**src/rtl/ppu_pkg.sv**
```systemverilog
// ppu_pkg: shared PPU definitions for the sprite DMA block.
//   - PPU register numbers as seen on the 3-bit register bus
//   - dma_state_t: sprite DMA controller state encoding
//   - DMA_REG_ADDR: CPU address that triggers a sprite DMA
package ppu_pkg;

    localparam logic [2:0] PPUCTRL   = 3'd0;
    localparam logic [2:0] PPUMASK   = 3'd1;
    localparam logic [2:0] PPUSTATUS = 3'd2;
    localparam logic [2:0] OAMADDR   = 3'd3;
    localparam logic [2:0] OAMDATA   = 3'd4;
    localparam logic [2:0] PPUSCROLL = 3'd5;
    localparam logic [2:0] PPUADDR   = 3'd6;
    localparam logic [2:0] PPUDATA   = 3'd7;

    localparam logic [15:0] DMA_REG_ADDR = 16'h4014;

    typedef enum logic [2:0] {
        IDLE,
        ALIGN,
        RD,
        WAIT,
        STB,
        REL,
        DONE
    } dma_state_t;

endpackage

```
**src/rtl/oam_dma_ctrl.sv**
```systemverilog
// oam_dma_ctrl: sprite DMA bus initiator.
// A trigger with page P copies XFER_LEN bytes from CPU memory {P,00}.. into
// OAM through single write strobes on OAMDATA, holding the CPU halted while
// the transfer runs.
// Ports:
//   clk, reset          clock, asynchronous active-high reset
//   dma_start/dma_page  one-cycle trigger and source page
//   mem_addr/mem_rd     CPU memory read request (one cycle per byte)
//   mem_rdata           read data, valid MEM_LAT cycles after mem_rd
//   ppu_cs_n/ppu_we/ppu_reg_addr/ppu_wdata   PPU register bus
//   bus_grant/cpu_rdy/dma_busy               arbitration / CPU halt
//   dma_done            one-cycle pulse after the last strobe is released
module oam_dma_ctrl
    import ppu_pkg::*;
#(
    parameter int XFER_LEN     = 256,
    parameter int MEM_LAT      = 1,
    parameter int ALIGN_CYCLES = 1
) (
    input  logic        clk,
    input  logic        reset,
    input  logic        dma_start,
    input  logic [7:0]  dma_page,
    output logic [15:0] mem_addr,
    output logic        mem_rd,
    input  logic [7:0]  mem_rdata,
    output logic        ppu_cs_n,
    output logic        ppu_we,
    output logic [2:0]  ppu_reg_addr,
    output logic [7:0]  ppu_wdata,
    output logic        bus_grant,
    output logic        cpu_rdy,
    output logic        dma_busy,
    output logic        dma_done
);

    localparam int WAIT_MAX = (MEM_LAT > ALIGN_CYCLES) ? MEM_LAT : ALIGN_CYCLES;
    localparam int WCW      = $clog2(WAIT_MAX + 1);

    dma_state_t     r_state;
    logic [7:0]     r_page;
    logic [8:0]     r_cnt;
    logic [WCW-1:0] r_wait;   // cycles left in ALIGN/WAIT; 0 = last cycle

    // All outputs are registered and set on the transition into the state
    // that owns them, so they line up with the state register.
    always_ff @(posedge clk or posedge reset) begin
        if (reset) begin
            r_state      <= IDLE;
            r_page       <= '0;
            r_cnt        <= '0;
            r_wait       <= '0;
            mem_addr     <= '0;
            mem_rd       <= 1'b0;
            ppu_cs_n     <= 1'b1;
            ppu_we       <= 1'b0;
            ppu_reg_addr <= '0;
            ppu_wdata    <= '0;
            bus_grant    <= 1'b0;
            cpu_rdy      <= 1'b1;
            dma_busy     <= 1'b0;
            dma_done     <= 1'b0;
        end else begin
            mem_rd   <= 1'b0;
            dma_done <= 1'b0;
            case (r_state)
                IDLE: begin
                    if (dma_start) begin
                        r_page       <= dma_page;
                        r_cnt        <= '0;
                        cpu_rdy      <= 1'b0;
                        dma_busy     <= 1'b1;
                        bus_grant    <= 1'b1;
                        ppu_reg_addr <= OAMDATA;
                        if (ALIGN_CYCLES == 0) begin
                            r_state  <= RD;
                            mem_rd   <= 1'b1;
                            mem_addr <= {dma_page, 8'h00};
                        end else begin
                            r_state <= ALIGN;
                            r_wait  <= WCW'(ALIGN_CYCLES - 1);
                        end
                    end
                end
                ALIGN: begin
                    if (r_wait == '0) begin
                        r_state  <= RD;
                        mem_rd   <= 1'b1;
                        mem_addr <= {r_page, r_cnt[7:0]};
                    end else begin
                        r_wait <= r_wait - WCW'(1);
                    end
                end
                RD: begin
                    r_state <= WAIT;
                    r_wait  <= WCW'(MEM_LAT - 1);
                end
                WAIT: begin
                    if (r_wait == '0) begin
                        r_state   <= STB;
                        ppu_wdata <= mem_rdata;
                        ppu_cs_n  <= 1'b0;
                        ppu_we    <= 1'b1;
                    end else begin
                        r_wait <= r_wait - WCW'(1);
                    end
                end
                STB: begin
                    // Release for a full cycle so every byte gets its own falling edge.
                    r_state  <= REL;
                    ppu_cs_n <= 1'b1;
                    ppu_we   <= 1'b0;
                end
                REL: begin
                    if (r_cnt == 9'(XFER_LEN - 1)) begin
                        r_state   <= DONE;
                        dma_done  <= 1'b1;
                        cpu_rdy   <= 1'b1;
                        dma_busy  <= 1'b0;
                        bus_grant <= 1'b0;
                    end else begin
                        r_state  <= RD;
                        r_cnt    <= r_cnt + 9'd1;
                        mem_rd   <= 1'b1;
                        // Low byte wraps within the page; the page never carries.
                        mem_addr <= {r_page, r_cnt[7:0] + 8'd1};
                    end
                end
                DONE: begin
                    // A trigger coinciding with this cycle is dropped.
                    r_state <= IDLE;
                end
                default: r_state <= IDLE;
            endcase
        end
    end

endmodule

```
**config.mk**
```make
export PLATFORM = ihp-sg13g2
export DESIGN_NAME = oam_dma_ctrl
export DESIGN_NICKNAME = d
export VERILOG_FILES = /design/src/rtl/ppu_pkg.sv /design/src/rtl/oam_dma_ctrl.sv
export SDC_FILE = /design/constraint.sdc
export NUM_CORES = 1
export LEC_CHECK = 0
export ABC_AREA = 0
export BUFFER_PORTS_ARGS = -buffer_cell sg13g2_buf_2
export CAP_MARGIN = 15
export CORE_MARGIN = 25
export CORE_UTILIZATION = 40
export CTS_CLUSTER_DIAMETER = 150
export CTS_CLUSTER_SIZE = 8
export DETAILED_ROUTE_END_ITERATION = 10
export HOLD_SLACK_MARGIN = 0.1
export PLACE_DENSITY = 0.62
export SYNTH_ARGS = -nofsm -noshare
export SYNTH_HDL_FRONTEND = slang
export SYNTH_SLANG_ARGS = --single-unit
```
**constraint.sdc**
```tcl
create_clock -name clk -period 1.6 [get_ports clk]
set_input_delay 0.32 -clock clk [delete_from_list [all_inputs] [get_ports clk]]
set_output_delay 0.32 -clock clk [all_outputs]
set_load 0.03 [all_outputs]
```
* Word level (Yosys, flattened, before mapping)
Cells that the tools add are included.
** Cells by class
- Add/subtract/negate cells :: 3
- Multiply operators :: 0
- Div/mod/pow operators :: 0
- Magnitude comparators :: 0
- Equality and inequality tests :: 11
- Shifts and indexed selects :: 0
- Multiplexer cells :: 28
- Bitwise operators :: 1
- Reduce and logical (&&, ||, !) cells :: 14
** Operators by type and width (number)
- $mux W16 :: 2
- $pmux W16 S2 :: 1
- $mux W9 :: 2
- $pmux W3 S6 :: 1
- $pmux W9 S2 :: 1
- $mux W3 :: 4
- $reduce_and A3 Y1 :: 4
- $mux W1 :: 11
- $ne A2 B2 Y1 const B :: 5
- $pmux W1 S2 :: 5
- $add A9 B1 Y9 const B :: 1
- $eq A9 B8 Y1 const B :: 1
- $add A8 B1 Y8 const B :: 1
- $reduce_and A2 Y1 :: 4
- $eq A3 B2 Y1 const B :: 2
- $eq A3 B3 Y1 const B :: 2
- $reduce_bool A2 Y1 :: 3
- $eq A3 B1 Y1 const B :: 1
- $logic_not A3 Y1 :: 1
- $pmux W1 S3 :: 1
- $reduce_bool A3 Y1 :: 1
- $reduce_or A2 Y1 :: 1
- $not A1 Y1 :: 1
- $sub A1 B1 Y1 const B :: 1
** Word-level totals
- Register bits after elaboration :: 52
- Bits in latches :: 0
- RAM bits :: 0
- Memory bits (read-only) :: 0
- Input bits :: 19
- Output and inout port bits :: 34
- Logic and storage cells :: 70
- Memories :: 0

* Depth between registers and ports, before layout
Gate-level depths: netlist of the first run.
- Word-level depth :: 4
- Mapped depth :: 6
- Gate-level depth less buffers :: 4

* Least setup slack after synthesis of the first run
OpenSTA, ideal clock, no wires.
- Path type :: reg-to-reg
- From :: reg r_cnt[1]
- To :: reg mem_addr[4]
- Setup time :: 0.118 ns
- Arrival :: 1.023 ns
- Path slack :: 0.458 ns
- Cell stages (with the launch flop) :: 6
- Path buffers :: 1
- Period minus slack after synthesis :: 1.142 ns
- Cell sequence :: dfrbpq_1 > nand4_1 > nor3_2 > a21oi_2 > buf_8 > mux2_1
** Between the ends
- Word-level cells in the longest chain between the ends :: 3
- Elaborated cells on any way between the ends :: 6
** RTL lines
- start, declared :: RTL line oam_dma_ctrl.sv:42 : logic [8:0] r_cnt;
- start signal, assigned :: RTL line oam_dma_ctrl.sv:123 : r_cnt <= r_cnt + 9'd1;
- $add A8 B1 Y8 / $eq A9 B8 Y1 (equally long branches) :: RTL line oam_dma_ctrl.sv:126, oam_dma_ctrl.sv:115
- $mux W16 / $ne A2 B2 Y1 (equally long branches)
- $pmux W16 S2 / $reduce_and A3 Y1 (equally long branches)
- end signal, assigned :: RTL line oam_dma_ctrl.sv:78 : mem_addr <= {dma_page, 8'h00};
- end signal, assigned :: RTL line oam_dma_ctrl.sv:89 : mem_addr <= {r_page, r_cnt[7:0]};
- end signal, assigned :: RTL line oam_dma_ctrl.sv:126 : mem_addr <= {r_page, r_cnt[7:0] + 8'd1};
- end, declared :: RTL line oam_dma_ctrl.sv:24 : output logic [15:0] mem_addr,
Parallel ways exist; a longest one is shown, timed or not. The select of a mux whose other input is x is not followed.
A chain may end at the register's enable or synchronous reset.

* Worst setup path after layout of the first run
- From :: reg r_cnt[1]
- To :: reg mem_addr[8]
** Between the ends
- Word-level cells in the longest chain between the ends :: 3
** RTL lines
- $eq A9 B8 Y1 :: RTL line oam_dma_ctrl.sv:115 : if (r_cnt == 9'(XFER_LEN - 1)) begin
- $ne A2 B2 Y1 (no line)
- $reduce_and A3 Y1 (no line)
No other way between the ends.

==> results.cfg, run 1 <==
[run_status]
status = complete, no violations

[route]
drc = 0
drt_first_pass_iters = 4
wl_per_cell_um = 26.4
drt_iter0_drc = 56
vias_per_cell = 5.85
vias = 1603
postRouteAntennaNets = 0
drt_wl_total_mm = 7.23

[layout]
drive_gt1_share_pct = 24.8
antennaDiodeCount = 0
finalInstanceArea_um2 = 4820
area_growth_pct = 15.9
final_nets = 290

[global_routing]
grt_max_degree = 9
track_usage_pct = 4.47
grt_pass1_wl_mm = 11.5
metal4_usage_pct = 0
antenna_found_initial = 0
gr-max-usage-layer = Metal2
grt_pass1_vias = 1750
gr-total-overflow = 0
use_metal2_pct = 11.1
grtUsagemetal3_pct = 7.17

[timing]
setup_ws_ns = 0.227
drv_fanout = 0
post-route-period-util_pct = 85.8
slew_headroom_pct = 88.1
slew_violations = 0
fmax_mhz = 728
final-hold-violation-count = 0
setup_violations = 0
setup_tns_ns = 0
rsz0062_at_grt = no
min_period_ns = 1.37
holdWs_ns = 0.272
worst_pin_slew_ns = 0.299
clock-skew-final_ns = 0.00625

[pwr]
p_switching_uw = 1040
pwr-share-seq_pct = 59.6
powerDensity_nw_per_um2 = 848
combPwrFrac_pct = 28.4
internal_power_uw = 3040
peakVddDrop_mv = 5.30
swShare_pct = 25.5
leakagePower_uw = 0.347
pwr-share-clk_pct = 12.1

[cts]
postCtsSetupRepairBufs = 0
cts_resized = 0
cts.clk_slew.worst_paths_ns = 0.05
postCtsHoldBufs = 0
clock-sinks = 51
h-tree-depth = 3
clk_latency_ns = 0.24
root_buffer = buf_4
cts_tree = done
numCtsBuffers = 9
clockBufferDepth = 2

[place]
hpwl_mm = 5.73
gp_congestion = 0.468
dp_slack_ns = 0.238
dpl-instance-area_um2 = 4660
port_buffers = 50

[flow_run]
cap_viol_max_count = 0

[floorplan]
tapCellCount = 0
initial_core_util_pct = 41.7
core_area_um2 = 9950
ioPinCount = 53
fp-row-count = 26
fp.dieW_um = 152
dieArea_um2 = 23100
fp.dieH_um = 152

[synth]
yosys_warnings = 1
synth-seq-area-share_pct = 60.2
syn_inst = 200
avgSynthCellArea_um2 = 20.8
netlist-cell-type-count = 31
synthFlopType = dfrbpq_1
syn_area_um2 = 4150
synth-seq-cells = 51

[worst_setup_path]
cp-end-kind = register
crit_fanout = 8
required_ns = 1.72
critPathKind = register to register
cp-start-kind = register
cp_data_arrival_time_ns = 1.49

[hold_path]
hp-class = input pin to register
==> layer usage <==
layer	vias to the layer above	wire length, um
Metal1	879	-
Metal2	716	3970
Metal3	8	3200
Metal4	0	56
Metal5	-	0
==> state kept, by name, summed over array words and instances (netlist names) <==
signal and flops:
cpu_rdy 1, dma_busy 1, dma_done 1, mem_addr 16
mem_rd 1, ppu_cs_n 1, ppu_reg_addr 1, ppu_wdata 8
ppu_we 1, r_cnt 9, r_page 8, r_state 3
==> cell usage in the layout (no fill, tap or decap) <==
master / Yosys / layout
dfrbpq_1: 51 / 51
nand3b_1: 3 / 3
nor3_1: 3 / 3
a21oi_2: 1 / 1
or3_2: 1 / 1
or3_1: 3 / 3
mux2_1: 25 / 25
nand4_1: 4 / 4
and2_1: 2 / 2
a21oi_1: 7 / 7
nor2b_1: 5 / 5
o21ai_1: 17 / 17
nor3_2: 1 / 1
xor2_1: 2 / 2
inv_1: 11 / 16
nand2b_1: 6 / 6
a21o_1: 2 / 2
mux2_2: 4 / 4
buf_4: 1 / 10
or2_1: 1 / 1
buf_1: 5 / 18
buf_2: 4 / 51
nand2_1: 11 / 11
tielo: 1 / 2
and4_1: 1 / 1
or4_1: 1 / 1
xnor2_1: 3 / 3
nor2_1: 8 / 8
nand3_1: 12 / 12
a22oi_1: 3 / 3
==> kinds of logic (layout without fill, tap and decap cells) <==
kind of cell           count (synthesis)  after routing  share of synthesized area (%)
AND/OR/NAND/NOR                       62             62                           14.0
flip-flops                            51             51                           60.2
AO/OA/AOI/OAI                         30             30                           6.99
multiplexers                          29             29                           12.8
buffers and inverters                 22             95                           4.11
XOR/XNOR                               5              5                           1.75
other                                  1              2                          0.175
==> power groups by stage <==
stage	sequential, uW	clock, uW	combinational, uW
floorplan	2640	0	651
global placement	2450	0	1170
detailed placement	2460	0	1170
CTS	2440	509	1180
global route	2470	559	1260
finish	2430	493	1160
==> critical path, stage by stage, from the launching register on <==
cell and delay, ns:
dfrbpq_1 0.25, nand4_1 0.25, nor3_2 0.24, a21oi_2 0.22, buf_4 0.15, mux2_1 0.14
==> synth_stat cells (2+ instances only) <==
cell type  instances  area [um^2]
a21oi_1            7         63.5
nand2_1           11         79.8
nor2b_1            5         45.4
a22oi_1            3         32.5
a21o_1             2         25.4
nand3_1           12          109
o21ai_1           17          154
nand3b_1           3         38.1
nor2_1             8         58.1
mux2_2             4         79.8
and2_1             2         18.1
nand2b_1           6         54.4
dfrbpq_1          51         2500
xnor2_1            3         43.5
buf_1              5         36.3
inv_1             11         59.9
mux2_1            25          454
nor3_1             3         27.2
buf_2              4         36.3
nand4_1            4         43.5
xor2_1             2         29.0
or3_1              3         38.1
==> final cells by class <==
type	instances	area (um^2)
Clock inverter	5	27.2
Sequential cell	51	2500
Inverter	11	59.9
Clock buffer	9	131
Timing Repair Buffer	70	608
Tie cell	2	14.5
Multi-Input combinational cell	126	1480
Fill cell	576	5140
==> worst paths after layout <==
path	to	slack, ns	from	depth (start not counted)
max in group asynchronous	mem_addr[14]	0.81	reset	4
hold reg to reg	ppu_reg_addr[2]	0.28	ppu_reg_addr[2]	1
hold / removal	r_page[7]	0.27	dma_page[7]	2
setup / recovery	mem_addr[8]	0.23	r_cnt[1]	5
setup reg to reg	mem_addr[8]	0.23	r_cnt[1]	5
min in group asynchronous	mem_addr[6]	0.41	reset	2
==> per-stage QoR <==
step	utilization (%)	total power (uW)	cells
after floorplan	-	3290	201
after global placement	46.8	3620	260
after detailed placement	46.8	3640	260
after CTS	48.4	4130	274
after global routing	48.4	4300	274
final	48.4	4080	274
No activity file was read; power rests on OpenSTA's default activity.
==> run 2, diff against run 1 <==
--- a/config.mk
+++ b/config.mk
@@ -6,7 +6,7 @@
 export NUM_CORES = 1
 export LEC_CHECK = 0
 export ABC_AREA = 0
-export BUFFER_PORTS_ARGS = -buffer_cell sg13g2_buf_2
+export BUFFER_PORTS_ARGS = -buffer_cell sg13g2_buf_4
 export CAP_MARGIN = 15
 export CORE_MARGIN = 25
 export CORE_UTILIZATION = 40
==> run 2 against run 1 <==
Effect of this change:
- sequential power about the same
- total power increased by 3.1%
- hold slack is essentially flat
- final cell count shrank 0.36%
- routed wire length up 2.3%
- utilization up 2.7 points
- register-to-register slack barely moved
- critical path type unchanged
- largest power group unchanged
==> results.cfg, run 2 (synthesis gave the netlist of run 1 again) <==
[pwr]
p_switching_uw = 1060
swShare_pct = 25.1
pwr-share-seq_pct = 58.2
peakVddDrop_mv = 9.99
internal_power_uw = 3150
pwr-share-clk_pct = 11.7
powerDensity_nw_per_um2 = 828
leakagePower_uw = 0.339
combPwrFrac_pct = 30.1

[worst_setup_path]
reg2reg_depth = 5
critPathKind = register to register
required_ns = 1.72
rrSetupSlack_ns = 0.23
r2r_end = mem_addr[14]
cp-start-kind = register
r2r_start = r_cnt[1]
crit_fanout = 8
cp-end-kind = register
cp_data_arrival_time_ns = 1.50

[global_routing]
gr-total-overflow = 0
grt_max_degree = 9
grt_pass1_vias = 1751
track_usage_pct = 4.57
antenna_found_initial = 0
grt_pass1_wl_mm = 11.7

[timing]
clock-skew-final_ns = 0.00488
post-route-period-util_pct = 85.9
slew_violations = 0
drv_fanout = 0
min_period_ns = 1.37
setup_violations = 0
fmax_mhz = 728
final-hold-violation-count = 0
worst_pin_slew_ns = 0.272
setup_tns_ns = 0
slew_headroom_pct = 89.1
rsz0062_at_grt = no

[route]
postRouteAntennaNets = 0
vias = 1570
drc = 0
wl_per_cell_um = 27.1
drt_first_pass_iters = 4
drt_wl_total_mm = 7.39
vias_per_cell = 5.75
drt_iter0_drc = 64

[floorplan]
dieArea_um2 = 23100
initial_core_util_pct = 41.7
tapCellCount = 0
fp-row-count = 26
fp.dieH_um = 152
core_area_um2 = 9950
ioPinCount = 53
fp.dieW_um = 152

[cts]
postCtsSetupRepairBufs = 0
cts_tree = done
postCtsHoldBufs = 0
root_buffer = buf_4
numCtsBuffers = 9
clock-sinks = 51
clk_latency_ns = 0.24
cts_resized = 0
clockBufferDepth = 2
h-tree-depth = 3
cts.clk_slew.worst_paths_ns = 0.05

[layout]
fillers = 551
antennaDiodeCount = 0
seq_area_um2 = 2500
fin_util_pct = 51.1
reg.largest.list = mem_addr: 16 flops, r_cnt: 9 flops
mostFrequentLayoutCell = buf_4
final_nets = 289
drive_gt1_share_pct = 25.3
largest_register_ffs = 16
area_growth_pct = 22.4
layout_common_cells = 60 x buf_4, 51 x dfrbpq_1, 25 x mux2_1
top_register = mem_addr
multi_input_area_um2 = 1480

[place]
port_buffers = 50
gp_congestion = 0.465
hpwl_mm = 5.82

[hold_path]
hold_depth = 2
min_to = ppu_wdata[6]
hold_path_startpoint = mem_rdata[6]
hp-class = input pin to register

[run_status]
status = complete, no violations

[flow_run]
cap_viol_max_count = 0
[run 2: cell count changes in the layout (fill, tap and decap cells not counted)]
cell | previous run | this run
buf_1 | 18 | 16
buf_4 | 10 | 60
buf_2 | 51 | 2
[run 2: area by class of cell]
cell class / count / area share, %
multi-input cells: 126 / 29.1
inverters: 11 / 1.18
clock inverters: 5 / 0.536
repair buffers: 69 / 17.2
clock buffers: 9 / 2.57
tie cells: 2 / 0.286
flip-flops and latches: 51 / 49.2
[run 2: worst max-delay path by stage]
stage / endpoint / from / slack, ns / depth (start not counted)
floorplan: cpu_rdy / reset / 0.18 / 1
global placement: mem_addr[2] / r_cnt[1] / 0.29 / 5
detailed placement: mem_addr[3] / r_cnt[1] / 0.21 / 5
CTS: mem_addr[14] / r_cnt[2] / 0.21 / 5
global route: mem_addr[14] / r_cnt[0] / 0.07 / 5
finish: mem_addr[14] / r_cnt[1] / 0.23 / 5
[run 2: per-layer routing]
layer   global-route usage (%)  vias to the layer above  routed length, um  part of all wire, %
Metal1                       -                      869                  -                    -
Metal3                    7.08                       10               3180                   43
Metal2                    11.7                      691               4160                   56
Metal4                       0                        0                 51                 0.69
Metal5                       0                        -                  0                    0
[run 2: worst max-delay path: stages (launching register included)]
cell,delay [ns]
dfrbpq_1,0.25
nand4_1,0.26
nor3_2,0.23
a21oi_2,0.22
buf_4,0.16
mux2_1,0.14
[run 2: per-stage QoR]
stage / instances / hold WS [ns] / setup WS [ns] / cell area (um^2) / power [uW]
floorplan: 201 / 0.274 / 0.180 / 4160 / 3290
global placement: 259 / 0.281 / 0.289 / 4920 / 3750
detailed placement: 259 / 0.288 / 0.211 / 4920 / 3770
CTS: 273 / 0.257 / 0.207 / 5080 / 4260
global route: 273 / 0.239 / 0.0724 / 5080 / 4430
finish: 273 / 0.271 / 0.225 / 5080 / 4210
[run 2: power by group through the flow]
stage | Combinational, uW | Sequential, uW | Clock, uW
5_1_grt | 1370 | 2500 | 563
3_3_place_gp | 1270 | 2480 | 0
2_1_floorplan | 651 | 2640 | 0
6_report | 1270 | 2450 | 493
4_1_cts | 1290 | 2460 | 514
3_5_place_dp | 1290 | 2480 | 0
==> run 3, diff against run 2 <==
--- a/config.mk
+++ b/config.mk
@@ -8,13 +8,15 @@
 export ABC_AREA = 0
 export BUFFER_PORTS_ARGS = -buffer_cell sg13g2_buf_4
 export CAP_MARGIN = 15
+export CELL_PAD_IN_SITES_DETAIL_PLACEMENT = 1
+export CELL_PAD_IN_SITES_GLOBAL_PLACEMENT = 2
 export CORE_MARGIN = 25
-export CORE_UTILIZATION = 40
+export CORE_UTILIZATION = 37
 export CTS_CLUSTER_DIAMETER = 150
 export CTS_CLUSTER_SIZE = 8
 export DETAILED_ROUTE_END_ITERATION = 10
 export HOLD_SLACK_MARGIN = 0.1
-export PLACE_DENSITY = 0.62
+export PLACE_DENSITY = 0.79
 export SYNTH_ARGS = -nofsm -noshare
 export SYNTH_HDL_FRONTEND = slang
 export SYNTH_SLANG_ARGS = --single-unit
==> run 3 against run 2 <==
Effect of this change:
- largest power group unchanged
- die area increased by 5.4%
- clock power is 3% higher
- highest routed layer unchanged
- via count is 2.1% higher
- final cell count increased by 0.73%
- critical path depth is the same
==> results.cfg, run 3 (synthesis gave the netlist of run 1 again) <==
[cts]
cts.clk_slew.worst_paths_ns = 0.05
h-tree-depth = 3
postCtsHoldBufs = 0
cts_resized = 0
numCtsBuffers = 9
root_buffer = buf_4
clk_latency_ns = 0.24
clockBufferDepth = 2
clock-sinks = 51
cts_tree = done
postCtsSetupRepairBufs = 0

[timing]
post-route-period-util_pct = 90.6
slew_headroom_pct = 88.5
setup_violations = 0
final-hold-violation-count = 0
drv_fanout = 0
fmax_mhz = 689
worst_pin_slew_ns = 0.288
rsz0062_at_grt = no
slew_violations = 0
clock-skew-final_ns = 0.00791
min_period_ns = 1.45
holdWs_ns = 0.273
setup_tns_ns = 0

[layout]
finalInstanceArea_um2 = 5110
fin_util_pct = 47.6
layout_common_cells = 60 x buf_4, 51 x dfrbpq_1, 25 x mux2_1
drive_gt1_share_pct = 24.7
reg.largest.list = mem_addr: 16 flops, r_cnt: 9 flops
mostFrequentLayoutCell = buf_4
antennaDiodeCount = 0
area_growth_pct = 23.0
top_register = mem_addr
largest_register_ffs = 16
final_nets = 291

[route]
metal4_length_um = 69
drt_iter0_drc = 76
wl_per_cell_um = 29.4
postRouteAntennaNets = 0
vias_per_cell = 5.83
drt_wl_total_mm = 8.08
wl_metal2_mm = 4.66
drc = 0
routed-wl-metal3_mm = 3.34
vias = 1603
drt_first_pass_iters = 4

[global_routing]
grt_pass1_vias = 1819
grt_max_degree = 9
grt_pass1_wl_mm = 12.5
track_usage_pct = 4.73
antenna_found_initial = 0
gr-total-overflow = 0

[flow_run]
cap_viol_max_count = 0

[floorplan]
tapCellCount = 0
ioPinCount = 53
initial_core_util_pct = 38.7
fp.dieH_um = 156
dieArea_um2 = 24300
fp.dieW_um = 156
fp-row-count = 27
core_area_um2 = 10700

[worst_setup_path]
cp-end-kind = register
crit_fanout = 8
crit_path_top_delay_cell = nand4_1
crit_buf_inv = 1
slowest_delay_ns = 0.30
cp_data_arrival_time_ns = 1.57
required_ns = 1.72
cp-start-kind = register
path_cells = nand4_1 > nor3_2 > a21oi_2 > buf_4 > mux2_2
crit_family = simple AND/OR/NAND/NOR gates
critPathKind = register to register

[place]
gp_congestion = 0.499
hpwl_mm = 6.29
port_buffers = 50
dpl-instance-area_um2 = 4950

[pwr]
totalPowerFinal_uw = 4230
peakVddDrop_mv = 11.5
leakagePower_uw = 0.361
powerDensity_nw_per_um2 = 829

[run_status]
status = complete, no violations

[hold_path]
hp-class = input pin to register
[run 3: cell types whose count changed in the layout (fill, tap and decap cells not counted)]
| cell | before | now |
|---|---|---|
| buf_8 | 0 | 1 |
| buf_1 | 16 | 19 |
| buf_2 | 2 | 0 |
[run 3: path summary, 6_finish.rpt]
check                           startpoint              end  slack [ns]  cells past startpoint
hold reg to reg            ppu_reg_addr[2]  ppu_reg_addr[2]        0.29                      1
setup / recovery                  r_cnt[1]     mem_addr[11]        0.15                      5
max in group asynchronous            reset         dma_done        0.76                      4
hold / removal                 dma_page[0]        r_page[0]        0.27                      2
min in group asynchronous            reset        r_page[0]        0.45                      2
setup reg to reg                  r_cnt[1]     mem_addr[11]        0.15                      5
[run 3: where the power goes]
part | internal [uW] | total, uW | switching, uW
Clock | 217 | 506 | 288
Combinational | 661 | 1280 | 620
Sequential | 2280 | 2450 | 169
[run 3: stage by stage]
| stage | setup WS, ns | cells |
|---|---|---|
| floorplan | 0.180 | 201 |
| global placement | 0.285 | 261 |
| detailed placement | 0.168 | 261 |
| CTS | 0.149 | 275 |
| global route | 0.0254 | 275 |
| finish | 0.150 | 275 |
[run 3: layout make-up]
class	instances	area, um^2
repair buffers	71	902
clock buffers	9	131
inverters	11	59.9
tie cells	2	14.5
clock inverters	5	27.2
multi-input cells	126	1480
fillers	703	5620
flip-flops and latches	51	2500
[run 3: layer usage]
metal	share of wire (%)	global-route usage, %
Metal2	58	12.9
Metal3	41	6.79
Metal4	0.85	0
Metal5	0	0
